==> src/rtl/mem_access_stage_pkg.sv <==
// Shared types and constants for the memory-access stage.
// Holds the load/store size encodings (funct3) and the FSM state encoding.
package mem_access_stage_pkg;

  // funct3 size/sign encodings for loads and stores
  localparam logic [2:0] LS_B  = 3'b000;
  localparam logic [2:0] LS_H  = 3'b001;
  localparam logic [2:0] LS_W  = 3'b010;
  localparam logic [2:0] LS_BU = 3'b100;
  localparam logic [2:0] LS_HU = 3'b101;

  // Memory-stage FSM states
  typedef enum logic [1:0] {
    MEM_IDLE   = 2'b00,
    MEM_ACCESS = 2'b01,
    MEM_DONE   = 2'b10
  } memState_t;

  // Access width, independent of signedness
  typedef enum logic [1:0] {
    SZ_B = 2'b00,
    SZ_H = 2'b01,
    SZ_W = 2'b10
  } accSize_t;

  // Undefined funct3 encodings fall through to a full-word access.
  function automatic accSize_t accSize(input logic [2:0] funct3);
    case (funct3)
      LS_B, LS_BU: return SZ_B;
      LS_H, LS_HU: return SZ_H;
      default:     return SZ_W;
    endcase
  endfunction

endpackage

==> src/rtl/mem_access_stage_if.sv <==
// Data-memory request/acknowledge bus between the memory stage and data memory.
// master = pipeline side (issues requests), slave = memory side.
interface mem_access_stage_if #(
  parameter int XLEN = 32,
  parameter int BE_W = XLEN / 8
);
  logic            req;
  logic            we;
  logic [XLEN-1:0] addr;
  logic [XLEN-1:0] wdata;
  logic [BE_W-1:0] be;
  logic            ack;
  logic [XLEN-1:0] rdata;

  modport master (
    output req, we, addr, wdata, be,
    input  ack, rdata
  );

  modport slave (
    input  req, we, addr, wdata, be,
    output ack, rdata
  );
endinterface

==> src/rtl/mem_access_stage_load_formatter.sv <==
// Combinational load-data formatter: picks the byte/half lane addressed by
// the low address bits and sign- or zero-extends it. Full words pass through.
// Halfword lane selection uses only off[1], so an odd halfword address reads
// the aligned halfword that contains it.
module mem_access_stage_load_formatter
  import mem_access_stage_pkg::*;
#(
  parameter int XLEN = 32
) (
  input  logic [XLEN-1:0] rdata,
  input  logic [1:0]      off,
  input  logic [2:0]      funct3,
  output logic [XLEN-1:0] result
);

  logic [7:0]  byteLane;
  logic [15:0] halfLane;

  // Lane select followed by extension according to funct3
  always_comb begin
    byteLane = rdata[{off, 3'b000} +: 8];
    halfLane = rdata[{off[1], 4'b0000} +: 16];
    case (funct3)
      LS_B:    result = {{(XLEN-8){byteLane[7]}}, byteLane};
      LS_BU:   result = {{(XLEN-8){1'b0}}, byteLane};
      LS_H:    result = {{(XLEN-16){halfLane[15]}}, halfLane};
      LS_HU:   result = {{(XLEN-16){1'b0}}, halfLane};
      LS_W:    result = rdata;
      default: result = rdata;
    endcase
  end

endmodule

==> src/rtl/mem_access_stage.sv <==
// Memory stage of the RV32I pipeline: turns EX/MEM load/store control into a
// req/ack transaction on the data-memory bus, stalls the upstream pipeline
// while the transaction is outstanding, and formats load data for MEM/WB.
// Optional build macro MISALIGN_TRAP_EN: misaligned H/W accesses issue no
// request and raise fault_o for one cycle instead of being silently aligned.
module mem_access_stage
  import mem_access_stage_pkg::*;
#(
  parameter int XLEN = 32,
  parameter int BE_W = XLEN / 8
) (
  input  logic            clk,
  input  logic            rst,
  input  logic            valid_i,
  input  logic            memRead_i,
  input  logic            memWrite_i,
  input  logic [2:0]      funct3_i,
  input  logic [XLEN-1:0] addr_i,
  input  logic [XLEN-1:0] storeData_i,
  mem_access_stage_if.master dmem,
  output logic            stall_o,
  output logic [XLEN-1:0] rdData_o
`ifdef MISALIGN_TRAP_EN
  ,
  output logic            fault_o
`endif
);

  memState_t       stateReg, stateNext;
  logic [XLEN-1:0] addrReg;
  logic [XLEN-1:0] wdataReg;
  logic [BE_W-1:0] beReg;
  logic            weReg;
  logic [1:0]      offReg;
  logic [2:0]      funct3Reg;
  logic [XLEN-1:0] rdDataReg;
  logic [XLEN-1:0] loadFmt;

  logic            acc;
  logic            start;
  accSize_t        size;
  logic [1:0]      off;
  logic [XLEN-1:0] wdataByte;
  logic [XLEN-1:0] wdataHalf;
  logic [XLEN-1:0] wdataFmt;
  logic [BE_W-1:0] beFmt;

  assign acc   = valid_i & (memRead_i | memWrite_i);
  assign start = (stateReg == MEM_IDLE) & acc;
  assign size  = accSize(funct3_i);
  assign off   = addr_i[1:0];

  // Store data is replicated across every lane so memory can pick any one.
  genvar gi;
  for (gi = 0; gi < BE_W; gi++) begin : g_byteRep
    assign wdataByte[gi*8 +: 8] = storeData_i[7:0];
  end
  for (gi = 0; gi < BE_W / 2; gi++) begin : g_halfRep
    assign wdataHalf[gi*16 +: 16] = storeData_i[15:0];
  end

`ifdef MISALIGN_TRAP_EN
  logic misalign;
  logic faultReg;
  assign misalign = ((size == SZ_H) & off[0]) | ((size == SZ_W) & (off != 2'b00));
  assign fault_o  = faultReg;
`endif

  // Store lane formatting: byte enables from the size and low address bits
  always_comb begin
    wdataFmt = storeData_i;
    beFmt    = '1;
    case (size)
      SZ_B: begin
        wdataFmt = wdataByte;
        beFmt    = BE_W'(1) << off;
      end
      SZ_H: begin
        wdataFmt = wdataHalf;
        beFmt    = BE_W'(3) << {off[1], 1'b0};
      end
      default: begin
        wdataFmt = storeData_i;
        beFmt    = '1;
      end
    endcase
  end

  // FSM state register
  always_ff @(posedge clk) begin
    if (rst) stateReg <= MEM_IDLE;
    else     stateReg <= stateNext;
  end

  // FSM next state and stall; DONE always releases the pipeline for one cycle
  always_comb begin
    stateNext = stateReg;
    stall_o   = 1'b0;
    unique case (stateReg)
      MEM_IDLE: begin
        if (acc) begin
          stall_o   = 1'b1;
          stateNext = MEM_ACCESS;
`ifdef MISALIGN_TRAP_EN
          if (misalign) stateNext = MEM_DONE;
`endif
        end
      end
      MEM_ACCESS: begin
        stall_o = 1'b1;
        if (dmem.ack) stateNext = MEM_DONE;
      end
      MEM_DONE: stateNext = MEM_IDLE;
      default:  stateNext = MEM_IDLE;
    endcase
  end

  // Capture the request on entry, then the formatted load result on ack
  always_ff @(posedge clk) begin
    if (rst) begin
      addrReg   <= '0;
      wdataReg  <= '0;
      beReg     <= '0;
      weReg     <= 1'b0;
      offReg    <= 2'b00;
      funct3Reg <= 3'b000;
      rdDataReg <= '0;
    end else begin
      if (start) begin
        addrReg   <= {addr_i[XLEN-1:2], 2'b00};
        wdataReg  <= wdataFmt;
        beReg     <= beFmt;
        weReg     <= memWrite_i;
        offReg    <= off;
        funct3Reg <= funct3_i;
      end
      if ((stateReg == MEM_ACCESS) && dmem.ack && !weReg) rdDataReg <= loadFmt;
`ifdef MISALIGN_TRAP_EN
      if (start && misalign) rdDataReg <= '0;
`endif
    end
  end

`ifdef MISALIGN_TRAP_EN
  // Fault is raised on the IDLE->DONE hop and therefore lasts exactly DONE
  always_ff @(posedge clk) begin
    if (rst) faultReg <= 1'b0;
    else     faultReg <= start & misalign;
  end
`endif

  mem_access_stage_load_formatter #(.XLEN(XLEN)) u_loadFmt (
    .rdata  (dmem.rdata),
    .off    (offReg),
    .funct3 (funct3Reg),
    .result (loadFmt)
  );

  assign dmem.req   = (stateReg == MEM_ACCESS);
  assign dmem.we    = weReg & (stateReg == MEM_ACCESS);
  assign dmem.addr  = addrReg;
  assign dmem.wdata = wdataReg;
  assign dmem.be    = beReg;
  assign rdData_o   = rdDataReg;

endmodule

==> src/flat_wrapper.sv <==
// flat-port wrapper written by rule: the top's interface ports become plain ports
module mem_access_stage_flat import mem_access_stage_pkg::*;
#(
  parameter int XLEN = 32,
  parameter int BE_W = XLEN / 8
)
  (clk, rst, valid_i, memRead_i, memWrite_i, funct3_i, addr_i, storeData_i, stall_o, rdData_o, dmem_req, dmem_we, dmem_addr, dmem_wdata, dmem_be, dmem_ack, dmem_rdata);
  mem_access_stage_if #(.XLEN(XLEN), .BE_W(BE_W)) dmem_i ();
  input  logic clk;
  input  logic rst;
  input  logic valid_i;
  input  logic memRead_i;
  input  logic memWrite_i;
  input  logic [2:0] funct3_i;
  input  logic [XLEN-1:0] addr_i;
  input  logic [XLEN-1:0] storeData_i;
  output logic stall_o;
  output logic [XLEN-1:0] rdData_o;
  output wire logic [$bits(dmem_i.req)-1:0] dmem_req;
  output wire logic [$bits(dmem_i.we)-1:0] dmem_we;
  output wire logic [$bits(dmem_i.addr)-1:0] dmem_addr;
  output wire logic [$bits(dmem_i.wdata)-1:0] dmem_wdata;
  output wire logic [$bits(dmem_i.be)-1:0] dmem_be;
  input wire logic [$bits(dmem_i.ack)-1:0] dmem_ack;
  input wire logic [$bits(dmem_i.rdata)-1:0] dmem_rdata;
  assign dmem_req = dmem_i.req;
  assign dmem_we = dmem_i.we;
  assign dmem_addr = dmem_i.addr;
  assign dmem_wdata = dmem_i.wdata;
  assign dmem_be = dmem_i.be;
  assign dmem_i.ack = dmem_ack;
  assign dmem_i.rdata = dmem_rdata;
  mem_access_stage #(.XLEN(XLEN), .BE_W(BE_W)) u_core (.clk(clk), .rst(rst), .valid_i(valid_i), .memRead_i(memRead_i), .memWrite_i(memWrite_i), .funct3_i(funct3_i), .addr_i(addr_i), .storeData_i(storeData_i), .dmem(dmem_i), .stall_o(stall_o), .rdData_o(rdData_o));
endmodule
==> config.mk <==
export PLATFORM = ihp-sg13g2
export DESIGN_NAME = mem_access_stage_flat
export DESIGN_NICKNAME = d
export VERILOG_FILES = /design/src/rtl/mem_access_stage_pkg.sv /design/src/rtl/mem_access_stage_if.sv /design/src/rtl/mem_access_stage_load_formatter.sv /design/src/rtl/mem_access_stage.sv /design/src/flat_wrapper.sv
export SDC_FILE = /design/constraint.sdc
export NUM_CORES = 1
export LEC_CHECK = 0
export ABC_CLOCK_PERIOD_IN_PS = 1300
export BUFFER_PORTS_ARGS = -buffer_cell sg13g2_buf_2
export CORE_MARGIN = 20
export CORE_UTILIZATION = 40
export DETAILED_ROUTE_END_ITERATION = 10
export PLACE_DENSITY = 0.66
export SLEW_MARGIN = 20
export SYNTH_ARGS = -nofsm -noshare
export SYNTH_HDL_FRONTEND = slang
export SYNTH_SLANG_ARGS = --single-unit
==> constraint.sdc <==
create_clock -name clk -period 1.3 [get_ports clk]
set_clock_uncertainty 0.05 [all_clocks]
set_input_delay 0.26 -clock clk [delete_from_list [all_inputs] [get_ports clk]]
set_output_delay 0.26 -clock clk [all_outputs]
set_load 0.05 [all_outputs]
==> flow_metrics.py, run 1 <==
metrics = {
    "clocking": {
        "clk_latency_ps": 300,
        "cts.clk_slew.worst_paths_ps": 30,
        "cts_hold_buf": 0,
        "cts_tree": "done",
        "cts_buffers": 17,
        "cts_root_buf": "buf_8",
        "cts_buffer_depth": 2,
        "cts-htree-levels": 4,
        "clkSinkCount": 106,
    },
    "sta": {
        "drv_slew": 0,
        "drv_fanout": 1,
        "rsz0062_at_grt": "no",
        "fin_crit_sh_pct": 91.9,
        "fmax_mhz": 837,
        "setup_viol": 0,
        "finalCriticalPeriod_ps": 1190,
        "hold-worst-slack_ps": 81.5,
        "hold_viol_final": 0,
        "max-slew-margin-rel_pct": 86.2,
        "worst_pin_slew_ps": 347,
    },
    "run_status": {
        "outcome": "complete, but fails checks",
        "violations": "fanout limit",
    },
    "floorplan": {
        "start_util_pct": 41.0,
        "taps": 0,
        "chipWidth_um": 202,
        "pin_count": 208,
        "die_area_mm2": 0.0409,
        "num_rows": 42,
        "die_h_um": 202,
        "core_mm2": 0.0257,
    },
    "grt": {
        "grt_first_pass_wirelength_mm": 39.7,
        "grt_overflow_total": 0,
        "antenna_found_initial": 0,
        "grt_max_degree": 17,
        "first_global_vias": 5766,
        "track_usage_pct": 8.53,
    },
    "final_layout": {
        "drive_above_1_share_pct": 27.2,
        "seqCellArea_mm2": 0.00519,
        "final_cells": 1009,
        "diodes": 0,
        "design_area_mm2": 0.0142,
        "synthToLayoutAreaGrowth_pct": 34.9,
        "nFillCells": 1475,
        "final_util_pct": 55.3,
        "multiInputGateArea_mm2": 0.00447,
        "nets": 1110,
    },
    "setup_path": {
        "cp-startpoint": "u_core.offReg[1]",
        "max_stage_delay_ps": 250,
        "crit_chain": "mux2_1, a22oi_1, buf_1, and2_1, nor3_1",
        "crit_family": "flip-flops",
        "cp_data_arrival_time_ps": 1320,
        "start_kind": "flip-flop",
        "cp_slowest_cell": "dfrbpq_1",
        "ff2ff_setup_slack_ps": 110,
        "critPathRequiredTime_ps": 1430,
        "critical_path.endpoint_type": "flip-flop",
        "worstPathMaxFanout": 8,
        "regToRegStartpoint": "u_core.offReg[1]",
        "path_buf_inv": 1,
        "path_class": "flip-flop to flip-flop",
    },
    "yosys": {
        "ys_seq_elements": 106,
        "synth_area_leader_cell": "dfrbpq_1",
        "ys_types": 29,
        "syn-instance-count": 647,
        "postSynthAreaPerCell_um2": 16.3,
        "synth_area_mm2": 0.0105,
        "synthTopCellsByArea": "dfrbpq_1 49%, nand2_1 7.4%, mux2_1 5.9%, a21oi_1 5.5%, nor3_1 5.3%",
        "yosys_warnings": 1,
        "synth_top_area_share_pct": 49.4,
        "synth_seq_area_share_pct": 49.4,
    },
    "drt": {
        "via_per_inst": 5.33,
        "dr.first_iter.drc_count": 310,
        "wl_metal2_mm": 13.8,
        "drt_first_pass_iters": 4,
        "postRouteAntennaNets": 0,
        "dr_wl_metal3_mm": 11.9,
        "routed-via-count": 5374,
        "dr_wl_metal4_um": 506,
        "drc": 0,
        "drt-total-wl_mm": 26.2,
        "post_drt_wl_per_cell_um": 26.0,
    },
    "worst_hold_path": {
        "holdCritPathClass": "input pin to flip-flop",
        "worstHoldStart": "addr_i[2]",
    },
    "placed_design": {
        "dp.cells": 983,
        "placedInstanceArea_mm2": 0.0134,
        "routabilityCongestion": 0.592,
        "dp_hpwl_mm": 21.8,
        "port_buffers": 205,
    },
    "power": {
        "leakagePower_uw": 0.798,
        "ir_worst_vdd_v": 0.0288,
        "power_uw": 8920,
        "power_density_mw_per_mm2": 629,
    },
    "job": {
        "maxCapViolations": 0,
    },
}
-- layer usage --
| metal | vias to the layer above | GRT usage (%) | part of all wire, % |
|---|---|---|---|
| Metal1 | 2901 | - | - |
| Metal3 | 70 | 13.8 | 45 |
| Metal4 | 2 | 0.0861 | 1.9 |
| Metal2 | 2401 | 21.1 | 53 |
| Metal5 | - | 0 | 0.042 |
-- power breakdown --
group          internal, uW  switching (uW)  total [uW]
combinational           515             854        1370
sequential             4670            78.0        4750
clock                  1860             948        2800
total                  7040            1880        8920
-- registers in the layout, summed over array words and instances (netlist names) --
signal / count
u_core.dmem.addr: 30
u_core.dmem.be: 4
u_core.dmem.wdata: 32
u_core.funct3Reg: 3
u_core.offReg: 2
u_core.rdData_o: 32
u_core.stateReg: 2
u_core.weReg: 1
-- cell type report --
cell class	count	share of cell area (%)
Clock buffer	17	5.28
Multi-Input combinational cell	460	31.5
Timing Repair Buffer	297	20.3
Inverter	15	0.588
Tie cell	108	5.52
Clock inverter	6	0.230
Sequential cell	106	36.6
-- cell usage in the layout (no fill, tap or decap), types with 17 or more instances in the layout --
| master | count |
|---|---|
| a21oi_1 | 64 |
| a221oi_1 | 17 |
| and2_1 | 36 |
| buf_1 | 54 |
| buf_2 | 220 |
| buf_8 | 18 |
| dfrbpq_1 | 105 |
| inv_1 | 20 |
| mux2_1 | 34 |
| nand2_1 | 107 |
| nor2_1 | 40 |
| nor3_1 | 61 |
| o21ai_1 | 35 |
| tiehi | 106 |
-- tightest hold or removal path: stages --
cell and delay (ps):
buf_2 60, nand2_1 30, a21oi_1 50
-- cells by family after synthesis --
| kind of cell | share of synthesized area, % |
|---|---|
| other cells | 0.138 |
| simple gates | 22.7 |
| mux | 5.87 |
| compound gates | 13.9 |
| flops | 49.4 |
| buf+inv | 8.04 |
-- stage by stage --
| stage | TNS [ps] | setup WS [ps] |
|---|---|---|
| floorplan | 0 | 31.2 |
| global placement | 0 | 28.9 |
| detailed placement | -7.24 | -2.56 |
| CTS | 0 | 13.2 |
| global route | 0 | 13.4 |
| finish | 0 | 106 |
-- cell usage after synthesis --
cell,n
tiehi,1
a22oi_1,1
nor3_1,61
buf_4,19
mux2_1,34
nor4_2,1
buf_8,8
and2_1,36
nor2_2,1
nand2b_1,4
buf_2,17
nor2_1,40
or3_1,1
tielo,1
a21oi_1,64
nor4_1,16
a21o_1,15
and3_1,1
a221oi_1,17
o21ai_1,35
dfrbpq_1,106
a21oi_2,8
buf_1,20
nand2_1,107
inv_1,15
nor2b_1,12
nor3_2,1
or2_1,4
nand3_1,1
-- final timing paths --
kind         cells after the start                   end
min                              3   u_core.dmem.addr[2]
min reg2reg                      2  u_core.dmem.addr[10]
max reg2reg                      5   u_core.rdData_o[16]
max                              5   u_core.rdData_o[16]
-- timing repair --
action | CTS | global route
setup buffers | 1 | 2
gates resized for setup | 0 | 7
cloned | 0 | 0
setup endpoints to repair | 1 | 6
pin swaps | 0 | 1
(Power assumes the default switching activity.)
==> run 2: changes to the inputs <==
--- a/config.mk
+++ b/config.mk
@@ -5,12 +5,12 @@
 export SDC_FILE = /design/constraint.sdc
 export NUM_CORES = 1
 export LEC_CHECK = 0
-export ABC_CLOCK_PERIOD_IN_PS = 1300
+export ABC_CLOCK_PERIOD_IN_PS = 1050
 export BUFFER_PORTS_ARGS = -buffer_cell sg13g2_buf_2
 export CORE_MARGIN = 20
 export CORE_UTILIZATION = 40
 export DETAILED_ROUTE_END_ITERATION = 10
-export PLACE_DENSITY = 0.66
+export PLACE_DENSITY = 0.69
 export SLEW_MARGIN = 20
 export SYNTH_ARGS = -nofsm -noshare
 export SYNTH_HDL_FRONTEND = slang
==> constraint.sdc (replaced) <==
create_clock -name clk -period 1.05 [get_ports clk]
set_clock_uncertainty 0.05 [all_clocks]
set_input_delay 0.21 -clock clk [delete_from_list [all_inputs] [get_ports clk]]
set_output_delay 0.21 -clock clk [all_outputs]
set_load 0.05 [all_outputs]
==> flow_metrics.py, run 2 (synthesis gave the netlist of run 1 again) <==
metrics = {
    "drt": {
        "dr.first_iter.drc_count": 288,
        "via_per_inst": 5.38,
        "post_drt_wl_per_cell_um": 26.6,
        "drt-total-wl_mm": 28.5,
        "drt_first_pass_iters": 4,
        "dr_wl_metal4_mm": 1.08,
        "drc": 0,
        "dr_wl_metal3_mm": 11.9,
        "routed-via-count": 5760,
        "postRouteAntennaNets": 0,
        "wl_metal2_mm": 15.5,
    },
    "floorplan": {
        "chipWidth_um": 202,
        "num_rows": 42,
        "die_area_mm2": 0.0409,
        "die_h_um": 202,
        "taps": 0,
        "core_mm2": 0.0257,
        "pin_count": 208,
        "start_util_pct": 41.0,
    },
    "final_layout": {
        "diodes": 0,
        "nFillCells": 1310,
        "final_cell_mix": "234 x buf_2, 106 x tiehi, 103 x dfrbpq_1",
        "final_util_pct": 62.8,
        "nets": 1171,
        "drive_above_1_share_pct": 42.4,
        "multiInputGateArea_mm2": 0.00516,
        "seqCellArea_mm2": 0.00520,
        "layout_commonest_cell": "buf_2",
        "synthToLayoutAreaGrowth_pct": 53.3,
    },
    "power": {
        "power_density_mw_per_mm2": 716,
        "leakagePower_uw": 0.728,
        "ir_worst_vdd_v": 0.0415,
    },
    "setup_path": {
        "worstPathMaxFanout": 3,
        "critPathRequiredTime_ps": 790,
        "path_class": "flip-flop to primary output",
        "crit_family": "buffers and inverters",
        "rr_worst_depth": 6,
        "ff2ff_setup_slack_ps": -110,
        "critical_path.endpoint_type": "primary output",
        "path_buf_inv": 3,
        "cp_data_arrival_time_ps": 910,
        "max_stage_delay_ps": 180,
        "regToRegStartpoint": "u_core.offReg[1]",
        "crit_chain": "nand2b_1, buf_2, inv_4, and2_2, buf_8",
        "r2r_end": "u_core.rdData_o[31]",
        "start_kind": "flip-flop",
        "cp_slowest_cell": "dfrbpq_1",
    },
    "clocking": {
        "cts_buffer_depth": 2,
        "cts_buffers": 17,
        "cts.clk_slew.worst_paths_ps": 30,
        "clkSinkCount": 106,
        "cts-htree-levels": 4,
        "cts_tree": "done",
        "cts_root_buf": "buf_8",
        "clk_latency_ps": 300,
    },
    "grt": {
        "track_usage_pct": 8.74,
        "grt_max_degree": 17,
        "first_global_vias": 5912,
        "antenna_found_initial": 0,
        "grt_overflow_total": 0,
        "grt_first_pass_wirelength_mm": 40.7,
    },
    "worst_hold_path": {
        "worstHoldStart": "addr_i[21]",
        "worstHoldEndpoint": "u_core.dmem.addr[21]",
        "min_path_cells": 3,
        "holdCritPathClass": "input pin to flip-flop",
    },
    "sta": {
        "rsz0062_at_grt": "yes",
        "fin_tns_setup_ps": -3470,
        "drv_slew": 0,
        "setup_ws_ps": -115,
        "finalCriticalPeriod_ps": 1170,
        "setup_viol": 95,
        "worst_pin_slew_ps": 231,
        "drv_fanout": 1,
        "max-slew-margin-rel_pct": 90.8,
        "fin_crit_sh_pct": 111,
        "hold_viol_final": 0,
        "fmax_mhz": 858,
    },
    "job": {
        "maxCapViolations": 0,
    },
    "placed_design": {
        "dp_hpwl_mm": 21.9,
        "dp_slack_ps": -171,
        "port_buffers": 205,
        "routabilityCongestion": 0.593,
    },
    "run_status": {
        "outcome": "complete, but fails checks",
        "violations": "fanout limit, setup timing",
    },
}
## run 2: cell types whose count changed in the layout (fill, tap and decap cells not counted), moves of 8 or more
cell | previous run | this run
a21oi_1 | 64 | 31
a21oi_2 | 8 | 41
buf_16 | 16 | 26
buf_2 | 220 | 234
buf_4 | 6 | 14
buf_8 | 18 | 36
nand2_1 | 107 | 66
nand2_2 | 0 | 41
nor2_1 | 40 | 27
nor2_2 | 1 | 14
nor3_1 | 61 | 39
nor3_2 | 1 | 23
nor4_1 | 16 | 3
nor4_2 | 1 | 14
## run 2: area by class of cell
class                      instances  share of cell area, %
clock inverter                     6                  0.203
inverter                          15                  0.540
clock buffer                      17                   4.65
sequential                       106                   32.2
multi-input combinational        460                   32.0
timing repair buffer             358                   25.5
tie                              108                   4.86
## run 2: metrics by stage
stage / hold WS [ps] / instance area, um2 / power, uW / cells
2_1_floorplan: 234 / 11300 / 7020 / 753
6_report: 27.3 / 16100 / 11500 / 1070
4_1_cts: 1.88 / 14900 / 11300 / 1054
3_3_place_gp: 237 / 13600 / 7620 / 1021
3_5_place_dp: 241 / 13600 / 7630 / 1021
5_1_grt: 0.289 / 16100 / 11900 / 1070
## run 2: what timing repair did
item,4_1_cts,5_1_grt
gates resized for setup,55,169
pin swaps,25,52
setup endpoints to repair,48,101
hold endpoints to repair,0,4
hold buffers,0,4
gates cloned,0,0
setup buffers,13,13
## run 2: worst max-delay path by stage
stage	start	end	slack (ps)	cells after the start
6_report	u_core.stateReg[1]	dmem_we	-120	5
5_1_grt	u_core.stateReg[1]	dmem_we	-190	5
4_1_cts	u_core.stateReg[1]	dmem_we	-130	5
3_5_place_dp	memWrite_i	u_core.dmem.addr[15]	-170	8
3_3_place_gp	memWrite_i	u_core.dmem.wdata[31]	-150	8
2_1_floorplan	u_core.stateReg[1]	dmem_we	30	5
## run 2: layer usage
layer / vias to the layer above / share of wire [%] / global-route usage, %
Metal4: 0 / 3.8 / 0
Metal5: - / 0 / 0
Metal1: 3032 / - / -
Metal3: 158 / 42 / 13.4
Metal2: 2570 / 54 / 22.6
## run 2: report_power, final
group	internal, uW	switching, uW	total [uW]
Combinational	944	1220	2170
Clock	2300	1200	3500
Sequential	5790	89.4	5880
Total	9030	2520	11500
## run 2: tightest hold or removal path, delay by kind of cell
family / cells / cell delay (ps)
buffers and inverters: 1 / 60
and+or+nand+nor: 1 / 30
AOI/OAI and AO/OA: 1 / 50
==> run 3: changes to the inputs <==
--- a/config.mk
+++ b/config.mk
@@ -11,6 +11,7 @@
 export CORE_UTILIZATION = 40
 export DETAILED_ROUTE_END_ITERATION = 10
 export PLACE_DENSITY = 0.69
+export SETUP_SLACK_MARGIN = 0.05
 export SLEW_MARGIN = 20
 export SYNTH_ARGS = -nofsm -noshare
 export SYNTH_HDL_FRONTEND = slang
==> flow_metrics.py, run 3 (synthesis gave the netlist of run 1 again) <==
metrics = {
    "setup_path": {
        "path_class": "flip-flop to primary output",
        "crit_chain": "nand2b_2, buf_8, inv_8, and2_2, buf_8",
        "crit_top_cell": "buf_8",
        "critical_path.endpoint_type": "primary output",
        "critPathRequiredTime_ps": 790,
        "regToRegStartpoint": "u_core.stateReg[1]",
        "cp-endpoint": "dmem_we",
        "cp.depth": 5,
        "cp_slowest_cell": "dfrbpq_2",
        "rr_worst_depth": 10,
        "crit_family": "simple AND/OR/NAND/NOR gates",
        "worstPathMaxFanout": 2,
        "cp-startpoint": "u_core.stateReg[1]",
        "max_stage_delay_ps": 180,
        "path_buf_inv": 3,
        "ff2ff_setup_slack_ps": -120,
        "r2r_end": "u_core.rdData_o[6]",
        "cp_data_arrival_time_ps": 910,
        "start_kind": "flip-flop",
    },
    "floorplan": {
        "die_h_um": 202,
        "core_mm2": 0.0257,
        "chipWidth_um": 202,
        "start_util_pct": 41.0,
        "pin_count": 208,
        "num_rows": 42,
        "die_area_mm2": 0.0409,
        "taps": 0,
    },
    "drt": {
        "dr.first_iter.drc_count": 383,
        "wl_metal2_mm": 15.2,
        "drt_first_pass_iters": 4,
        "drc": 0,
        "via_per_inst": 5.40,
        "dr_wl_metal3_mm": 12.1,
        "drt-total-wl_mm": 28.1,
        "postRouteAntennaNets": 0,
        "post_drt_wl_per_cell_um": 26.5,
        "dr_wl_metal4_um": 778,
        "routed-via-count": 5723,
    },
    "sta": {
        "drv_slew": 0,
        "rsz0062_at_grt": "yes",
        "fin_crit_sh_pct": 112,
        "hold_viol_final": 0,
        "worst_pin_slew_ps": 239,
        "setup_viol": 102,
        "fmax_mhz": 853,
        "max-slew-margin-rel_pct": 90.5,
        "setup_ws_ps": -122,
        "finalCriticalPeriod_ps": 1170,
        "drv_fanout": 1,
    },
    "final_layout": {
        "layout_commonest_cell": "buf_2",
        "nets": 1160,
        "drive_above_1_share_pct": 37.7,
        "diodes": 0,
        "synthToLayoutAreaGrowth_pct": 50.9,
        "final_cell_mix": "227 x buf_2, 106 x tiehi, 101 x dfrbpq_1",
        "final_cells": 1059,
        "nFillCells": 1323,
    },
    "power": {
        "power_uw": 11500,
        "leakagePower_uw": 0.742,
        "power_density_mw_per_mm2": 722,
        "ir_worst_vdd_v": 0.0149,
    },
    "clocking": {
        "cts_tree": "done",
        "clkSinkCount": 106,
        "cts_root_buf": "buf_8",
        "cts.clk_slew.worst_paths_ps": 30,
        "cts_buffers": 17,
        "cts_buffer_depth": 2,
        "clk_latency_ps": 300,
        "cts-htree-levels": 4,
    },
    "grt": {
        "grt_max_degree": 17,
        "grt_first_pass_wirelength_mm": 41.2,
        "use_metal3_pct": 13.8,
        "gr-usage-metal4_pct": 0.258,
        "grt_overflow_total": 0,
        "antenna_found_initial": 0,
        "metal2_usage_pct": 22.7,
        "busiest_layer": "Metal2",
        "track_usage_pct": 8.92,
        "first_global_vias": 5967,
    },
    "run_status": {
        "violations": "fanout limit, setup timing",
        "outcome": "complete, but fails checks",
    },
    "placed_design": {
        "dp_hpwl_mm": 22.0,
        "port_buffers": 205,
        "dp.cells": 1010,
        "routabilityCongestion": 0.581,
    },
    "worst_hold_path": {
        "holdCritPathClass": "input pin to flip-flop",
    },
    "job": {
        "maxCapViolations": 0,
    },
}
-- run 3: layout make-up --
type	count	area, um2	share of cell area [%]
flip-flops and latches	106	5200	32.8
multi-input cells	460	4900	30.9
repair buffers	347	4100	25.9
tie cells	108	784	4.94
clock buffers	17	749	4.72
inverters	15	94.3	0.595
clock inverters	6	32.7	0.206
-- run 3: worst register-to-register path, stage delays in order, from the launching register on --
cell	delay [ps]
dfrbpq_2	180
nand2b_2	110
buf_8	90
buf_4	70
buf_8	70
nor2_2	70
buf_8	110
buf_16	80
buf_8	60
o21ai_1	70
a21oi_1	70
-- run 3: timing repair --
action                     4_1_cts  5_1_grt
setup buffers                   22        8
resized for setup               78       76
gates cloned                     0        0
pin swaps                       14       22
setup endpoints to repair       51      107
hold buffers                     0        1
hold endpoints to repair         0        1
-- run 3: worst min path at each step --
stage,from,endpoint,cells past startpoint
after detailed placement,u_core.dmem.addr[27],u_core.dmem.addr[27],2
after global placement,u_core.dmem.addr[17],u_core.dmem.addr[17],2
after global routing,addr_i[21],u_core.dmem.addr[21],3
after CTS,addr_i[18],u_core.dmem.addr[18],3
after floorplan,u_core.weReg,u_core.weReg,2
final,addr_i[25],u_core.dmem.addr[25],3
-- run 3: per-stage QoR --
step / cell area (um2) / setup TNS [ps] / util [%] / setup slack, ps / hold WS [ps]
2_1_floorplan: 11300 / 0 / - / 46.9 / 234
3_3_place_gp: 13700 / -9760 / 53.3 / -144 / 235
3_5_place_dp: 13700 / -12370 / 53.3 / -321 / 242
4_1_cts: 15200 / -5100 / 59.0 / -164 / 7.14
5_1_grt: 15900 / -12870 / 61.8 / -184 / 5.61
6_report: 15900 / -6220 / 61.8 / -122 / 28.8
-- run 3: layer usage --
metal	vias up	part of all wire, %
Metal1	3015	-
Metal2	2592	54
Metal3	116	43
Metal4	0	2.8
Metal5	-	0
-- run 3: where the power goes --
part	switching, uW	internal, uW
Clock	1190	2300
Sequential	93.6	5790
Combinational	1180	907
